==> src/rtl/wb_pkg.sv <==
// Shared types and constants for the register-file writeback controller.
package wb_pkg;

    localparam int DATA_W   = 32;
    localparam int ADDR_W   = 3;
    localparam int NUM_REGS = 8;

    typedef enum logic {
        WB_SRC_ID  = 1'b0,
        WB_SRC_ALU = 1'b1
    } wb_src_t;

    typedef struct packed {
        logic              valid;
        logic [ADDR_W-1:0] addr;
        logic [DATA_W-1:0] data;
    } wb_entry_t;

endpackage

==> src/rtl/wb_skid_fifo.sv <==
// Circular deferral buffer for ID-stage writes, with squash-by-address and per-entry taps.
module wb_skid_fifo import wb_pkg::*; #(
    parameter int  SKID_DEPTH = 2,
    localparam int CNT_W      = $clog2(SKID_DEPTH + 1),
    localparam int PTR_W      = (SKID_DEPTH > 1) ? $clog2(SKID_DEPTH) : 1
) (
    input  logic              clk,
    input  logic              reset,
    input  logic              push,
    input  wb_entry_t         push_entry,
    input  logic              pop,
    input  logic              squash,
    input  logic [ADDR_W-1:0] squash_addr,
    output logic [CNT_W-1:0]  count,
    output logic              full,
    output logic [PTR_W-1:0]  head_ptr,
    output wb_entry_t         entries [SKID_DEPTH]
);

    wb_entry_t        mem [SKID_DEPTH];
    logic [PTR_W-1:0] tail_ptr;

    function automatic logic [PTR_W-1:0] ptr_inc(input logic [PTR_W-1:0] p);
        return (p == PTR_W'(SKID_DEPTH - 1)) ? '0 : p + 1'b1;
    endfunction

    assign full = (count == CNT_W'(SKID_DEPTH));

    always_comb begin
        for (int i = 0; i < SKID_DEPTH; i++) begin
            entries[i] = mem[i];
        end
    end

    // Squash first, then push: an entry written this edge is younger than the ALU write and survives.
    always_ff @(posedge clk or negedge reset) begin
        if (!reset) begin
            for (int i = 0; i < SKID_DEPTH; i++) begin
                mem[i] <= '0;
            end
            head_ptr <= '0;
            tail_ptr <= '0;
            count    <= '0;
        end else begin
            for (int i = 0; i < SKID_DEPTH; i++) begin
                if (squash && (mem[i].addr == squash_addr)) begin
                    mem[i].valid <= 1'b0;
                end
            end
            if (pop) begin
                mem[head_ptr].valid <= 1'b0;
                head_ptr            <= ptr_inc(head_ptr);
            end
            if (push) begin
                mem[tail_ptr] <= push_entry;
                tail_ptr      <= ptr_inc(tail_ptr);
            end
            case ({push, pop})
                2'b10:   count <= count + 1'b1;
                2'b01:   count <= count - 1'b1;
                default: count <= count;
            endcase
        end
    end

endmodule

==> src/rtl/reg_writeback_ctrl.sv <==
// Register-file writer: ALU/ID arbitration, ID deferral, registered write port, pending-write scoreboard.
// Optional forwarding outputs fwd_valid1/2, fwd_data1/2 are built when WB_FWD_EN is defined.
module reg_writeback_ctrl #(
    parameter int DATA_W     = 32,
    parameter int ADDR_W     = 3,
    parameter int SKID_DEPTH = 2
) (
    input  logic              clk,
    input  logic              reset,
    input  logic              alu_valid,
    input  logic [ADDR_W-1:0] alu_addr,
    input  logic [DATA_W-1:0] alu_data,
    output logic              alu_ready,
    input  logic              id_valid,
    input  logic [ADDR_W-1:0] id_addr,
    input  logic [DATA_W-1:0] id_data,
    output logic              id_ready,
    output logic              write_enable,
    output logic [ADDR_W-1:0] write_addr,
    output logic [DATA_W-1:0] write_value_alu,
    output logic [DATA_W-1:0] write_value_id,
    output logic              write_data_sel,
    input  logic [ADDR_W-1:0] rd_addr1,
    input  logic [ADDR_W-1:0] rd_addr2,
    output logic              hazard1,
    output logic              hazard2,
    output logic [7:0]        pend_mask
`ifdef WB_FWD_EN
    ,
    output logic              fwd_valid1,
    output logic [DATA_W-1:0] fwd_data1,
    output logic              fwd_valid2,
    output logic [DATA_W-1:0] fwd_data2
`endif
);
    import wb_pkg::*;

    localparam int CNT_W = $clog2(SKID_DEPTH + 1);
    localparam int PTR_W = (SKID_DEPTH > 1) ? $clog2(SKID_DEPTH) : 1;

    logic             run;
    logic             alu_acc, id_acc, id_direct;
    logic             fifo_push, fifo_pop, fifo_empty, fifo_full;
    logic [CNT_W-1:0] fifo_count;
    logic [PTR_W-1:0] head_ptr;
    wb_entry_t        push_entry, head_entry;
    wb_entry_t        entries [SKID_DEPTH];

    wb_skid_fifo #(.SKID_DEPTH(SKID_DEPTH)) u_fifo (
        .clk         (clk),
        .reset       (reset),
        .push        (fifo_push),
        .push_entry  (push_entry),
        .pop         (fifo_pop),
        .squash      (alu_acc),
        .squash_addr (alu_addr),
        .count       (fifo_count),
        .full        (fifo_full),
        .head_ptr    (head_ptr),
        .entries     (entries)
    );

    // run gates both readies low while reset is held and for the release edge.
    assign alu_ready  = run;
    assign id_ready   = run && !fifo_full;
    assign alu_acc    = alu_valid && run;
    assign id_acc     = id_valid && id_ready;
    assign fifo_empty = (fifo_count == '0);
    assign fifo_pop   = !alu_acc && !fifo_empty;
    assign id_direct  = !alu_acc && fifo_empty && id_acc;
    assign fifo_push  = id_acc && !id_direct;
    assign push_entry = '{valid: 1'b1, addr: id_addr, data: id_data};
    assign head_entry = entries[head_ptr];

    always_ff @(posedge clk or negedge reset) begin
        if (!reset) begin
            run             <= 1'b0;
            write_enable    <= 1'b0;
            write_addr      <= '0;
            write_value_alu <= '0;
            write_value_id  <= '0;
            write_data_sel  <= WB_SRC_ID;
        end else begin
            run             <= 1'b1;
            write_enable    <= 1'b0;
            write_addr      <= '0;
            write_value_alu <= '0;
            write_value_id  <= '0;
            write_data_sel  <= WB_SRC_ID;
            if (alu_acc) begin
                write_enable    <= 1'b1;
                write_addr      <= alu_addr;
                write_value_alu <= alu_data;
                write_data_sel  <= WB_SRC_ALU;
            end else if (fifo_pop) begin
                // A squashed head still consumes its slot, leaving a bubble.
                if (head_entry.valid) begin
                    write_enable   <= 1'b1;
                    write_addr     <= head_entry.addr;
                    write_value_id <= head_entry.data;
                end
            end else if (id_direct) begin
                write_enable   <= 1'b1;
                write_addr     <= id_addr;
                write_value_id <= id_data;
            end
        end
    end

    always_comb begin
        pend_mask = '0;
        for (int i = 0; i < SKID_DEPTH; i++) begin
            if (entries[i].valid) begin
                pend_mask[entries[i].addr] = 1'b1;
            end
        end
        if (write_enable) begin
            pend_mask[write_addr] = 1'b1;
        end
    end

    assign hazard1 = pend_mask[rd_addr1];
    assign hazard2 = pend_mask[rd_addr2];

`ifdef WB_FWD_EN
    // Walk oldest to youngest so the last match left standing is the youngest pending value.
    always_comb begin
        logic [DATA_W-1:0] out_val;
        int                idx;
        out_val    = write_data_sel ? write_value_alu : write_value_id;
        fwd_valid1 = write_enable && (write_addr == rd_addr1);
        fwd_data1  = fwd_valid1 ? out_val : '0;
        fwd_valid2 = write_enable && (write_addr == rd_addr2);
        fwd_data2  = fwd_valid2 ? out_val : '0;
        for (int k = 0; k < SKID_DEPTH; k++) begin
            idx = int'(head_ptr) + k;
            if (idx >= SKID_DEPTH) begin
                idx = idx - SKID_DEPTH;
            end
            if (entries[idx].valid && (entries[idx].addr == rd_addr1)) begin
                fwd_valid1 = 1'b1;
                fwd_data1  = entries[idx].data;
            end
            if (entries[idx].valid && (entries[idx].addr == rd_addr2)) begin
                fwd_valid2 = 1'b1;
                fwd_data2  = entries[idx].data;
            end
        end
    end
`endif

endmodule

==> config.mk <==
export PLATFORM = asap7
export DESIGN_NAME = reg_writeback_ctrl
export DESIGN_NICKNAME = d
export VERILOG_FILES = /design/src/rtl/wb_pkg.sv /design/src/rtl/wb_skid_fifo.sv /design/src/rtl/reg_writeback_ctrl.sv
export SDC_FILE = /design/constraint.sdc
export NUM_CORES = 1
export LEC_CHECK = 0
export BUFFER_PORTS_ARGS = -buffer_cell BUFx2_ASAP7_75t_R
export CORE_MARGIN = 0.5
export CORE_UTILIZATION = 30
export CORNER = BC
export CTS_CLUSTER_DIAMETER = 20
export DETAILED_ROUTE_END_ITERATION = 12
export SLEW_MARGIN = 0
export SYNTH_ARGS = -nofsm -noshare
export SYNTH_HDL_FRONTEND = slang
export SYNTH_SLANG_ARGS = --single-unit
==> constraint.sdc <==
# times in ps, capacitances in fF
create_clock -name clk -period 172 [get_ports clk]
set_clock_uncertainty 15 [all_clocks]
set_input_delay 8.6 -clock clk [delete_from_list [all_inputs] [get_ports clk]]
set_output_delay 8.6 -clock clk [all_outputs]
set_load 5 [all_outputs]
* Yosys cells after proc, flatten, opt, wreduce, memory -nomap -nowiden
Index checks and enable logic that the tools add are counted. W data, S select, Z words.
Word-level totals: bits in registers 146, input port bits 80, logic and storage cells 103
Operators by class: $add $sub $neg 4, order comparisons 12, equality and inequality tests 5, muxes and demuxes 43, bitwise logic cells 4, reduce and logical (&&, ||, !) cells 20
Operator list (count):
- $mux W36 | 5
- $mux W32 | 5
- $bwmux W72 | 2
- $mux W72 | 2
- $demux W36 S1 | 2
- $mux W8 | 3
- $lt A3 B4 Y1 const B | 5
- $or A8 B8 Y8 | 2
- $logic_and A1 B1 Y1 | 14
- $mux W1 | 14
- $mux W3 | 4
- $demux W1 S3 | 3
- $ge A3 B1 Y1 const B | 3
- $bmux W1 S3 | 2
- $eq A3 B3 Y1 | 2
- $eq A2 B2 Y1 const B | 2
- $ge A2 B2 Y1 const B | 2
- $logic_not A1 Y1 | 4
- $lt A2 B1 Y1 const B | 2
- $not A1 Y2 | 2
- $pmux W2 S2 | 1
- $add A1 B1 Y1 const B | 2
- $add A2 B1 Y2 const B | 1
- $eq A2 B1 Y1 const B | 1
- other kinds (3) | 3

* Logic depth before layout (Yosys ltp)
Gate-level depths: netlist (run 1).
word-level depth 11, gate-level depth with buffers 8, gate-level depth less buffers 6

* By module
Synthesis (run 1) repeated with hierarchy kept, for this count alone.
Unflattened totals: cell total of the unflattened synthesis 734, area, all modules 102.979 µm²
By module, submodules not included:
- reg_writeback_ctrl | times used 1, cells an instance 395, area each 53.582 µm², seq. area each 26.536 µm²
- wb_skid_fifo | times used 1, cells an instance 339, area each 49.397 µm², seq. area each 28.810 µm²

* Worst setup path after synthesis (run 1)
Ideal clock, no wire load.
kind register to output, start point register write_addr[2], end point output port hazard1, data arrival time 196.8 ps, data required time 148.4 ps, slack -48.4 ps, cell stages (with the launch flop) 6, cell sequence DFFASRHQNx1 > INVx1 > OR4x1 > NAND3x1 > OA22x2 > AND4x1
Between the ends: longest elaborated chain between the ends 8, elaborated cells between the ends (all ways) 9, classes of those cells 2 x order compare; 5 x mux; 1 x bitwise; 1 x reduce/logical
RTL lines:
- from (decl) | RTL line reg_writeback_ctrl.sv:19 | output logic [ADDR_W-1:0] write_addr,
- from (signal assigned) | RTL line reg_writeback_ctrl.sv:92 | write_addr <= alu_addr;
- from (signal assigned) | RTL line reg_writeback_ctrl.sv:99 | write_addr <= head_entry.addr;
- from (signal assigned) | RTL line reg_writeback_ctrl.sv:104 | write_addr <= id_addr;
- $lt A3 B4 Y1 (not written as such) / $ge A3 B1 Y1 (equally long branches) | RTL line reg_writeback_ctrl.sv:118 | pend_mask[write_addr] = 1'b1;
- $logic_and A1 B1 Y1 (not written as such) | RTL line reg_writeback_ctrl.sv:118
- $mux W1 (not written as such) | RTL line reg_writeback_ctrl.sv:118
- $demux W1 S3 (*) | RTL line reg_writeback_ctrl.sv:118
- $or A8 B8 Y8 (no line) (*)
- $mux W8 (*) | RTL line reg_writeback_ctrl.sv:117 | if (write_enable) begin
- via pend_mask[3] | RTL line reg_writeback_ctrl.sv:27 | output logic [7:0] pend_mask
- $bmux W1 S3 (*) | RTL line reg_writeback_ctrl.sv:122 | assign hazard1 = pend_mask[rd_addr1];
- $mux W1 (not written as such) (*) | RTL line reg_writeback_ctrl.sv:122
- to (decl) | RTL line reg_writeback_ctrl.sv:25 | output logic hazard1,
The timed path passes the listed nets; every way through them passes the cells marked *. The select of a mux whose other input is x is not followed.

* Final worst setup path (run 1)
start point register u_fifo.mem, in the netlist u_fifo.entries[35], end point output port hazard2
Between the ends: longest elaborated chain between the ends 5
RTL lines:
- from (decl) | RTL line wb_skid_fifo.sv:20 | wb_entry_t mem [SKID_DEPTH];
- from (signal, indexed assignment) | RTL line wb_skid_fifo.sv:55 | mem[tail_ptr] <= push_entry;
- $mux W8 (*) | RTL line reg_writeback_ctrl.sv:113 | if (entries[i].valid) begin
- $or A8 B8 Y8 (no line)
- $mux W8 (*) | RTL line reg_writeback_ctrl.sv:117
- $bmux W1 S3 (*) | RTL line reg_writeback_ctrl.sv:123 | assign hazard2 = pend_mask[rd_addr2];
- $mux W1 (not written as such) (*) | RTL line reg_writeback_ctrl.sv:123
- to (decl) | RTL line reg_writeback_ctrl.sv:26 | output logic hazard2,
Mark *: on every way between the ends. The rest lies on a longest branch, timed or not. The select of a mux whose other input is x is not followed.

==> reports/metrics.yaml, run 1 <==
outcome:
  status: "finished with violations"
  violations: "setup timing"
floorplanning:
  die_h_um: 19.3
  rows: 67
  core_area_um2: 329
  dieWidth_um: 19.3
  io-pin-count: 161
  start_util_pct: 30.4
  die_area_um2: 371
clock_tree:
  clk_pin_slew_ps: 14
  htreeDepth: 4
  cts-buffers-inserted: 17
  clock-root-buffer: "BUFx4"
  insertion_delay_ps: 63
  cts.path.max_buffers: 2
  cts.sinks: 146
  cts_tree: "built"
sta:
  final_max_slew_viol_count: 0
  relSlewSlack_pct: 59.4
  tns_ps: -4446
  fin_crit_sh_pct: 154
  rsz0062_at_grt: "true"
  worst_pin_slew_ps: 130
  fmax_mhz: 3770
  period_needed_ps: 265
  finalSetupViolations: 124
  hold_viol_final: 0
  fin_ws_ps: -93.1
pwr:
  powerDensity_nw_per_um2: 36600
  p_leak_nw: 92.7
  vdd_drop_max_v: 0.00942
logic_synthesis:
  synth_most_common_cell: "DFFASRHQNx1"
  yosysWarnings: 1
  synth-main-ff-cell: "DFFASRHQNx1"
  ys_seq_area_share_pct: 55.4
  yosysTopAreaCell: "DFFASRHQNx1"
  yosys.area.top_type_share_pct: 55.4
  yosys-top-cells-area: "DFFASRHQNx1 55%, AO21x1 6.7%, NAND2x1 6.7%"
  yosysUniqueCellTypes: 35
  synthArstFlopShare_pct: 100
  synth_area_per_cell_um2: 0.151
  synth.ff_latch_count: 146
  synthCells: 660
  synth_area_um2: 100
  ys_top_cells_by_count: "146 x DFFASRHQNx1, 88 x INVx1, 77 x AO21x1, 77 x NAND2x1, 66 x NOR2x1"
setup_path:
  rrSetupSlack_ps: -46
  start_kind: "flop"
  cp.arrival_ps: 241
  endpoint: "hazard2"
  cp_slowest_stage_delay_ps: 50
  worstReg2RegStart: "alu_ready$_DFF_PN0_"
  critPathTopFamily: "simple AND/OR/NAND/NOR gates"
  path_buf_inv: 2
  rr_endpoint: "u_fifo.entries[39]$_DFFE_PN0P_"
  crit_start: "u_fifo.entries[35]$_DFF_PN0_"
  crit_path_end_kind: "primary output"
  cp.required_ps: 148
  path_cells: "BUFx3 -> OR4x1 -> NAND3x1 -> OA22x2 -> AND4x2 -> BUFx6f"
  crit_fanout: 4
  critPathKind: "reg -> out"
  crit_slowest_cell: "DFFASRHQNx1"
  r2r_cells: 7
  cp.depth: 6
drt:
  routed_wl_um: 2880
  postRouteAntennaNets: 0
  wl_m4_um: 227
  route.m3.wl_um: 1540
  wire_per_inst_um: 1.81
  wl_m2_um: 1000
  drc: 0
  viasPerCell: 5.93
  num_vias: 9463
  drt_iter0_drc: 166
  first_pass_iters: 4
layout:
  final_layout_size_suffix_gt1_share_pct: 55.3
  area_delta_synth_final_pct: 70.1
  fin_cells: 1596
  utilization_pct: 51.6
  fill_cells: 1496
  n_antenna_cell: 0
  fin_area_um2: 170
  nNetsFinal: 1529
global_route:
  track_usage_pct: 8.59
  grt_max_degree: 34
  first_global_vias: 8412
  overflow: 0
  grt_pass1_wl_um: 4020
placed_design:
  post-place-ws_ps: -31.1
  place_hpwl_um: 1600
  port_buffers: 160
  dp_cells: 1140
  place_congestion: 0.536
  postPlaceCellArea_um2: 129
job:
  maxCapViolations: 0
hold_path:
  min_path_type: "in -> reg"
## registers in the layout, indices dropped and copies added (netlist names)
name             cells
alu_ready            1
u_fifo.count         2
u_fifo.entries      72
u_fifo.head_ptr      1
u_fifo.tail_ptr      1
write_addr           3
write_data_sel       1
write_enable         1
write_value_alu     32
write_value_id      32
## how the worst min path moves through the flow
stage                           start                              to  slack, ps  depth (start not counted)
after floorplan                 reset             alu_ready$_DFF_PN0_        -23                          0
after global placement          reset   write_value_alu[15]$_DFF_PN0_          4                          1
after detailed placement        reset   write_value_alu[15]$_DFF_PN0_          5                          1
after CTS                  id_addr[0]  u_fifo.entries[68]$_DFFE_PN0P_        -46                          3
after global routing       id_data[7]  u_fifo.entries[43]$_DFFE_PN0P_       -0.3                          7
final                     id_data[13]  u_fifo.entries[49]$_DFFE_PN0P_          2                          7
## timing repair
item                       4_1_cts  5_1_grt
hold buffers                   241      149
cloned                          15        0
pin swaps                       44       50
resized for setup               88       18
setup endpoints to repair      124      125
hold endpoints to repair       290       46
setup buffers                   13        8
## per-stage QoR
stage | power, W | hold WS (ps)
after floorplan | 0.00396 | -23.3
after global placement | 0.00452 | 3.81
after detailed placement | 0.00453 | 4.64
after CTS | 0.00609 | -45.5
after global routing | 0.00641 | -0.292
final | 0.00622 | 2.33
## worst reg2reg max path, stage delays in order (launching register included)
cell,delay [ps]
DFFASRHQNx1,47
INVx2,11
BUFx6f,15
OA211x2,36
AND2x6,28
BUFx12f,26
NOR2x2,14
AO21x1,12
## cell families (layout without fill, tap and decap cells)
logic type	after synthesis	in the layout	synth area share, %
flip-flops	146	146	55.4
buffers and inverters	133	786	8.12
other	1	147	0.0438
AND/OR/NAND/NOR	236	239	21.5
AO/OA/AOI/OAI	135	135	13.6
XOR/XNOR	9	9	1.44
## power breakdown
group	total [W]	switching, W	internal (W)
combinational	0.00287	0.00134	0.00153
sequential	0.00211	0.000423	0.00169
clock	0.00124	0.000550	0.000685
## cell usage in the layout (no fill, tap or decap), types with 5 or more instances in the layout
master       netlist  layout
AND2x2             7       5
BUFx2             27     534
BUFx12f            2      11
NOR2x2             0      59
INVx1             88      81
BUFx4              0       9
INVx3              0       5
NAND2x1           77      75
AND4x1            11       9
AND3x1            43      41
BUFx6f             7      34
AO21x1            77      77
INVx4              0       5
OA21x2             8       8
BUFx3              8      76
BUFx10             0      16
NOR2x1            66       7
AO32x1            36      36
INVx2              1       6
XOR2x2             7       7
TIEHIx1            1     147
OR4x1              6       6
DFFASRHQNx1      146     146
OR3x1             11      11
## layout make-up
| cell class | count | area [um^2] | share of cell area (%) |
|---|---|---|---|
| clock buffers | 21 | 4.02 | 2.37 |
| clock inverters | 11 | 0.948 | 0.557 |
| inverters | 89 | 4.05 | 2.38 |
| multi-input cells | 383 | 40.8 | 24.0 |
| flip-flops and latches | 146 | 55.3 | 32.6 |
| well taps | 134 | 3.91 | 2.30 |
| tie cells | 147 | 6.43 | 3.78 |
| repair buffers | 665 | 54.5 | 32.1 |
## per-layer routing
| layer | part of all wire [%] | up-vias | track usage (%) |
|---|---|---|---|
| M7 | 0.14 | - | 0 |
| M1 | - | 3619 | - |
| M2 | 35 | 5160 | 18.4 |
| M3 | 53 | 542 | 18.6 |
| M5 | 3.7 | 2 | 2.48 |
| M6 | 0 | 2 | 0 |
| M4 | 7.9 | 138 | 2.25 |
Power figures use the tool's default switching activity.
==> run 2: changes to the inputs <==
--- a/config.mk
+++ b/config.mk
@@ -5,6 +5,7 @@
 export SDC_FILE = /design/constraint.sdc
 export NUM_CORES = 1
 export LEC_CHECK = 0
+export ABC_AREA = 1
 export BUFFER_PORTS_ARGS = -buffer_cell BUFx2_ASAP7_75t_R
 export CORE_MARGIN = 0.5
 export CORE_UTILIZATION = 30
==> reports/metrics.yaml, run 2 <==
logic_synthesis:
  synth_area_per_cell_um2: 0.148
  synth-main-ff-cell: "DFFASRHQNx1"
  ys_seq_area_share_pct: 53.8
  yosys.area.top_type_share_pct: 53.8
  ys_top_cells_by_count: "146 x DFFASRHQNx1, 112 x NAND2x1, 104 x INVx1"
  yosysWarnings: 1
  synth_most_common_cell: "DFFASRHQNx1"
  yosys-top-cells-area: "DFFASRHQNx1 54%, NAND2x1 9.5%, OA21x2 5.3%"
  synth.ff_latch_count: 146
  yosysUniqueCellTypes: 25
  synthCells: 697
  synthArstFlopShare_pct: 100
  yosysTopAreaCell: "DFFASRHQNx1"
  synth_area_um2: 103
sta:
  relSlewSlack_pct: 64.8
  tns_ps: -4363
  worst_pin_slew_ps: 113
  rsz0062_at_grt: "true"
  finalSetupViolations: 138
  final_max_slew_viol_count: 0
  fin_ws_ps: -83.8
  fmax_mhz: 3910
  fin_crit_sh_pct: 149
  period_needed_ps: 256
  hold_viol_final: 0
setup_path:
  crit_fanout: 5
  crit_slowest_cell: "DFFASRHQNx1"
  path_cells: "INVx1 -> NOR2x1 -> NAND2x1 -> NAND2x1 -> OAI21x1 -> AOI21x1 -> OAI21x1 -> NAND2x2 -> BUFx6f"
  crit_path_end_kind: "primary output"
  critPathKind: "reg -> out"
  path_buf_inv: 2
  cp_slowest_stage_delay_ps: 53
  cp.arrival_ps: 232
  start_kind: "flop"
  critPathTopFamily: "flip-flops"
  cp.required_ps: 148
pwr:
  vdd_drop_max_v: 0.0126
  p_leak_nw: 98.1
  powerDensity_nw_per_um2: 38800
  total_power_w: 0.00672
placed_design:
  place_congestion: 0.550
  dp_cells: 1154
  port_buffers: 160
  place_hpwl_um: 1640
layout:
  fill_cells: 1629
  final_layout_size_suffix_gt1_share_pct: 55.7
  layout_common_cells: "535 x BUFx2, 147 x TIEHIx1, 146 x DFFASRHQNx1"
  n_antenna_cell: 0
  nNetsFinal: 1566
  final_common_cell: "BUFx2"
  largest_register_ffs: 72
  multi_input_area_um2: 42.2
  seqCellArea_um2: 55.3
  area_delta_synth_final_pct: 68.4
  fin_cells: 1634
hold_path:
  min_path_type: "in -> reg"
outcome:
  status: "finished with violations"
  violations: "setup timing"
clock_tree:
  clock-root-buffer: "BUFx4"
  clk_pin_slew_ps: 13
  cts-buffers-inserted: 17
  cts.path.max_buffers: 2
  cts_tree: "built"
  insertion_delay_ps: 64
  htreeDepth: 4
  cts.sinks: 146
floorplanning:
  dieWidth_um: 19.5
  rows: 68
  die_h_um: 19.5
  start_util_pct: 30.3
  core_area_um2: 339
  io-pin-count: 161
  die_area_um2: 381
drt:
  routed_wl_um: 2960
  drc: 0
  drt_iter0_drc: 134
  viasPerCell: 5.95
  postRouteAntennaNets: 0
  first_pass_iters: 4
  num_vias: 9726
  wire_per_inst_um: 1.81
global_route:
  grt_max_degree: 37
  overflow: 0
  grt_pass1_wl_um: 4260
  first_global_vias: 8329
  track_usage_pct: 8.78
job:
  maxCapViolations: 0
[run 2: cell types whose count changed in the layout (fill, tap and decap cells not counted), moves of 24 or more]
cell	change
NOR2x2	-50
OA21x2	+45
NAND2x2	+40
AO21x1	-30
BUFx6f	+30
NOR2x1	+24
[run 2: layout make-up]
class	count	area share (%)
inverter	107	2.84
tap	136	2.29
tie	147	3.71
clock inverter	8	0.362
sequential	146	31.9
clock buffer	23	2.47
timing repair buffer	663	32.1
multi-input combinational	404	24.3
[run 2: power by group]
part / switching, W / internal [W] / total, W
combinational: 0.00162 / 0.00176 / 0.00338
sequential: 0.000359 / 0.00175 / 0.00211
clock: 0.000521 / 0.000705 / 0.00123
[run 2: what timing repair did]
item	in CTS	in global routing
pin swaps	33	21
gates cloned	24	1
gates resized for setup	140	55
setup buffers	24	19
setup endpoints to repair	125	128
hold buffers	247	143
endpoints found under the hold margin	288	59
[run 2: cells by family after synthesis]
| family | Yosys count | synth area share (%) |
|---|---|---|
| flip-flops | 146 | 53.8 |
| buffers and inverters | 148 | 8.25 |
| AND/OR/NAND/NOR | 226 | 19.5 |
| AO/OA/AOI/OAI | 166 | 16.8 |
| other | 1 | 0.0425 |
| XOR/XNOR | 10 | 1.56 |
[run 2: final timing paths]
path	startpoint	cells after the start	endpoint	slack [ps]
hold reg to reg	u_fifo.entries[38]$_DFFE_PN0P_	2	u_fifo.entries[38]$_DFFE_PN0P_	32
hold / removal	id_data[23]	7	write_value_id[23]$_DFF_PN0_	4
min in group asynchronous	reset	7	write_value_alu[4]$_DFF_PN0_	12
max in group asynchronous	reset	8	write_value_id[9]$_DFF_PN0_	52
setup reg to reg	alu_ready$_DFF_PN0_	9	u_fifo.entries[29]$_DFFE_PN0P_	-46
setup / recovery	u_fifo.entries[33]$_DFFE_PN0P_	9	hazard2	-84
[run 2: worst reg2reg max path, stage by stage (launching register included)]
cell and delay, ps:
DFFASRHQNx1 49, INVx3 10, OA21x2 21, NAND2x2 10
NOR2x2 12, BUFx6f 15, NAND2x2 18, BUFx6f 26
NAND2x2 13, OA21x2 16
[run 2: layer usage]
layer | global-route usage, % | vias to the layer above | wire [um] | part of all wire, %
M4 | 2.57 | 82 | 315 | 11
M5 | 2.27 | 0 | 67 | 2.3
M6 | 0 | 0 | 0 | 0
M7 | 0 | - | 0 | 0
M2 | 20.5 | 5297 | 1070 | 36
M3 | 17.7 | 663 | 1500 | 51
M1 | - | 3684 | - | -
[run 2: per-stage QoR]
| step | area, um^2 | utilization [%] | hold WS, ps | setup WS (ps) |
|---|---|---|---|---|
| 3_5_place_dp | 127 | 37.6 | 0.287 | -24.3 |
| 3_3_place_gp | 127 | 37.6 | 1.63 | -22.0 |
| 5_1_grt | 173 | 51.1 | 0.664 | -94.8 |
| 6_report | 173 | 51.1 | 3.86 | -83.8 |
| 4_1_cts | 159 | 47.0 | -43.3 | -85.0 |
| 2_1_floorplan | 110 | - | -23.3 | -44.7 |
==> run 3: changes to the inputs <==
--- a/config.mk
+++ b/config.mk
@@ -7,11 +7,13 @@
 export LEC_CHECK = 0
 export ABC_AREA = 1
 export BUFFER_PORTS_ARGS = -buffer_cell BUFx2_ASAP7_75t_R
+export CORE_ASPECT_RATIO = 0.5
 export CORE_MARGIN = 0.5
-export CORE_UTILIZATION = 30
+export CORE_UTILIZATION = 51
 export CORNER = BC
 export CTS_CLUSTER_DIAMETER = 20
 export DETAILED_ROUTE_END_ITERATION = 12
+export PLACE_DENSITY = 0.79
 export SLEW_MARGIN = 0
 export SYNTH_ARGS = -nofsm -noshare
 export SYNTH_HDL_FRONTEND = slang
==> reports/metrics.yaml, run 3 (same netlist as run 2, synthesis figures left out) <==
setup_path:
  crit_fanout: 4
  cp.required_ps: 148
  crit_path_end_kind: "primary output"
  cp.arrival_ps: 243
  critPathKind: "reg -> out"
  start_kind: "flop"
global_route:
  track_usage_pct: 15.3
  grt_pass1_wl_um: 4450
  first_global_vias: 8605
  use_m2_pct: 34.3
  grtUsagem4_pct: 4.05
  grt_busiest_layer: "M2"
  m3_usage_pct: 32.8
  grt_max_degree: 42
  overflow: 0
clock_tree:
  insertion_delay_ps: 63
  cts.sinks: 146
  clock-root-buffer: "BUFx4"
  cts_tree: "built"
  clk_pin_slew_ps: 15
  cts-buffers-inserted: 17
  cts.path.max_buffers: 2
  htreeDepth: 4
placed_design:
  place_hpwl_um: 1520
  dp_cells: 1090
  postPlaceCellArea_um2: 125
  post-place-ws_ps: -26.4
  port_buffers: 160
  place_congestion: 0.547
floorplanning:
  die_h_um: 11.0
  start_util_pct: 51.4
  dieWidth_um: 21.1
  core_area_um2: 200
  io-pin-count: 161
  rows: 37
  die_area_um2: 233
layout:
  layout_common_cells: "530 x BUFx2, 147 x TIEHIx1, 146 x DFFASRHQNx1"
  fin_cells: 1551
  multi_input_area_um2: 42.2
  fill_cells: 621
  n_antenna_cell: 0
  seqCellArea_um2: 55.3
  final_layout_size_suffix_gt1_share_pct: 55.0
  utilization_pct: 84.3
  fin_area_um2: 169
  nNetsFinal: 1544
  largest_register_ffs: 72
  final_common_cell: "BUFx2"
  area_delta_synth_final_pct: 63.9
sta:
  hold_viol_final: 0
  hold_ws_ps: 2.63
  fin_crit_sh_pct: 155
  period_needed_ps: 267
  relSlewSlack_pct: 70.0
  worst_pin_slew_ps: 95.9
  rsz0062_at_grt: "true"
  fmax_mhz: 3750
  final_max_slew_viol_count: 0
  finalSetupViolations: 128
  fin_ws_ps: -94.7
drt:
  routed_wl_um: 3950
  wire_per_inst_um: 2.55
  postRouteAntennaNets: 0
  drc: 0
  drt_iter0_drc: 326
  num_vias: 11000
  first_pass_iters: 4
  viasPerCell: 7.06
pwr:
  powerDensity_nw_per_um2: 41000
  p_leak_nw: 94.6
  vdd_drop_max_v: 0.0159
outcome:
  status: "finished with violations"
  violations: "setup timing"
job:
  maxCapViolations: 0
hold_path:
  min_path_type: "in -> reg"
==> run 3: per-stage QoR <==
step,total power [W],TNS (ps)
CTS,0.00641,-3959
global route,0.00703,-5504
detailed placement,0.00470,-1983
finish,0.00692,-5317
floorplan,0.00415,-3695
global placement,0.00466,-1800
==> run 3: final cells by class <==
class	count	share of cell area, %
multi-input cells	404	25.0
inverters	107	2.91
tie cells	147	3.81
flip-flops and latches	146	32.8
clock buffers	23	2.70
clock inverters	9	0.588
repair buffers	641	30.9
well taps	74	1.28
==> run 3: path summary, 6_finish.rpt <==
check	startpoint	endpoint	slack [ps]	cells past startpoint
max reg2reg	u_fifo.count[0]$_DFFE_PN0P_	u_fifo.entries[48]$_DFFE_PN0P_	-58	10
max in group asynchronous	reset	u_fifo.entries[50]$_DFFE_PN0P_	94	7
min in group asynchronous	reset	write_value_alu[25]$_DFF_PN0_	12	7
max	u_fifo.entries[35]$_DFF_PN0_	hazard2	-95	9
min reg2reg	u_fifo.entries[50]$_DFFE_PN0P_	u_fifo.entries[50]$_DFFE_PN0P_	31	2
min	alu_data[13]	write_value_alu[13]$_DFF_PN0_	3	7
==> run 3: what timing repair did <==
action / 4_1_cts / 5_1_grt
setup buffers: 22 / 14
gates resized for setup: 115 / 61
endpoints found under the setup margin: 126 / 156
pin swaps: 48 / 35
hold buffers: 233 / 153
hold endpoints to repair: 291 / 55
gates cloned: 16 / 3
==> run 3: where the power goes <==
part	switching, W	internal (W)
logic	0.00174	0.00169
clock network	0.000574	0.000770
registers	0.000396	0.00175
==> run 3: per-layer routing <==
layer | wire, um | vias up
M5 | 282 | 8
M1 | - | 3641
M2 | 941 | 5598
M6 | 1 | 6
M3 | 2070 | 1438
M4 | 642 | 260
M7 | 16 | -
==> run 3: critical path, cell delays in order, from the launching register on <==
cell and delay [ps]:
DFFASRHQNx1 55, BUFx3 22, NOR2x2 11, NAND2x1 11
NAND2x1 19, OAI21x1 11, AOI21x1 12, OAI21x1 11
NAND2x2 11, BUFx6f 14
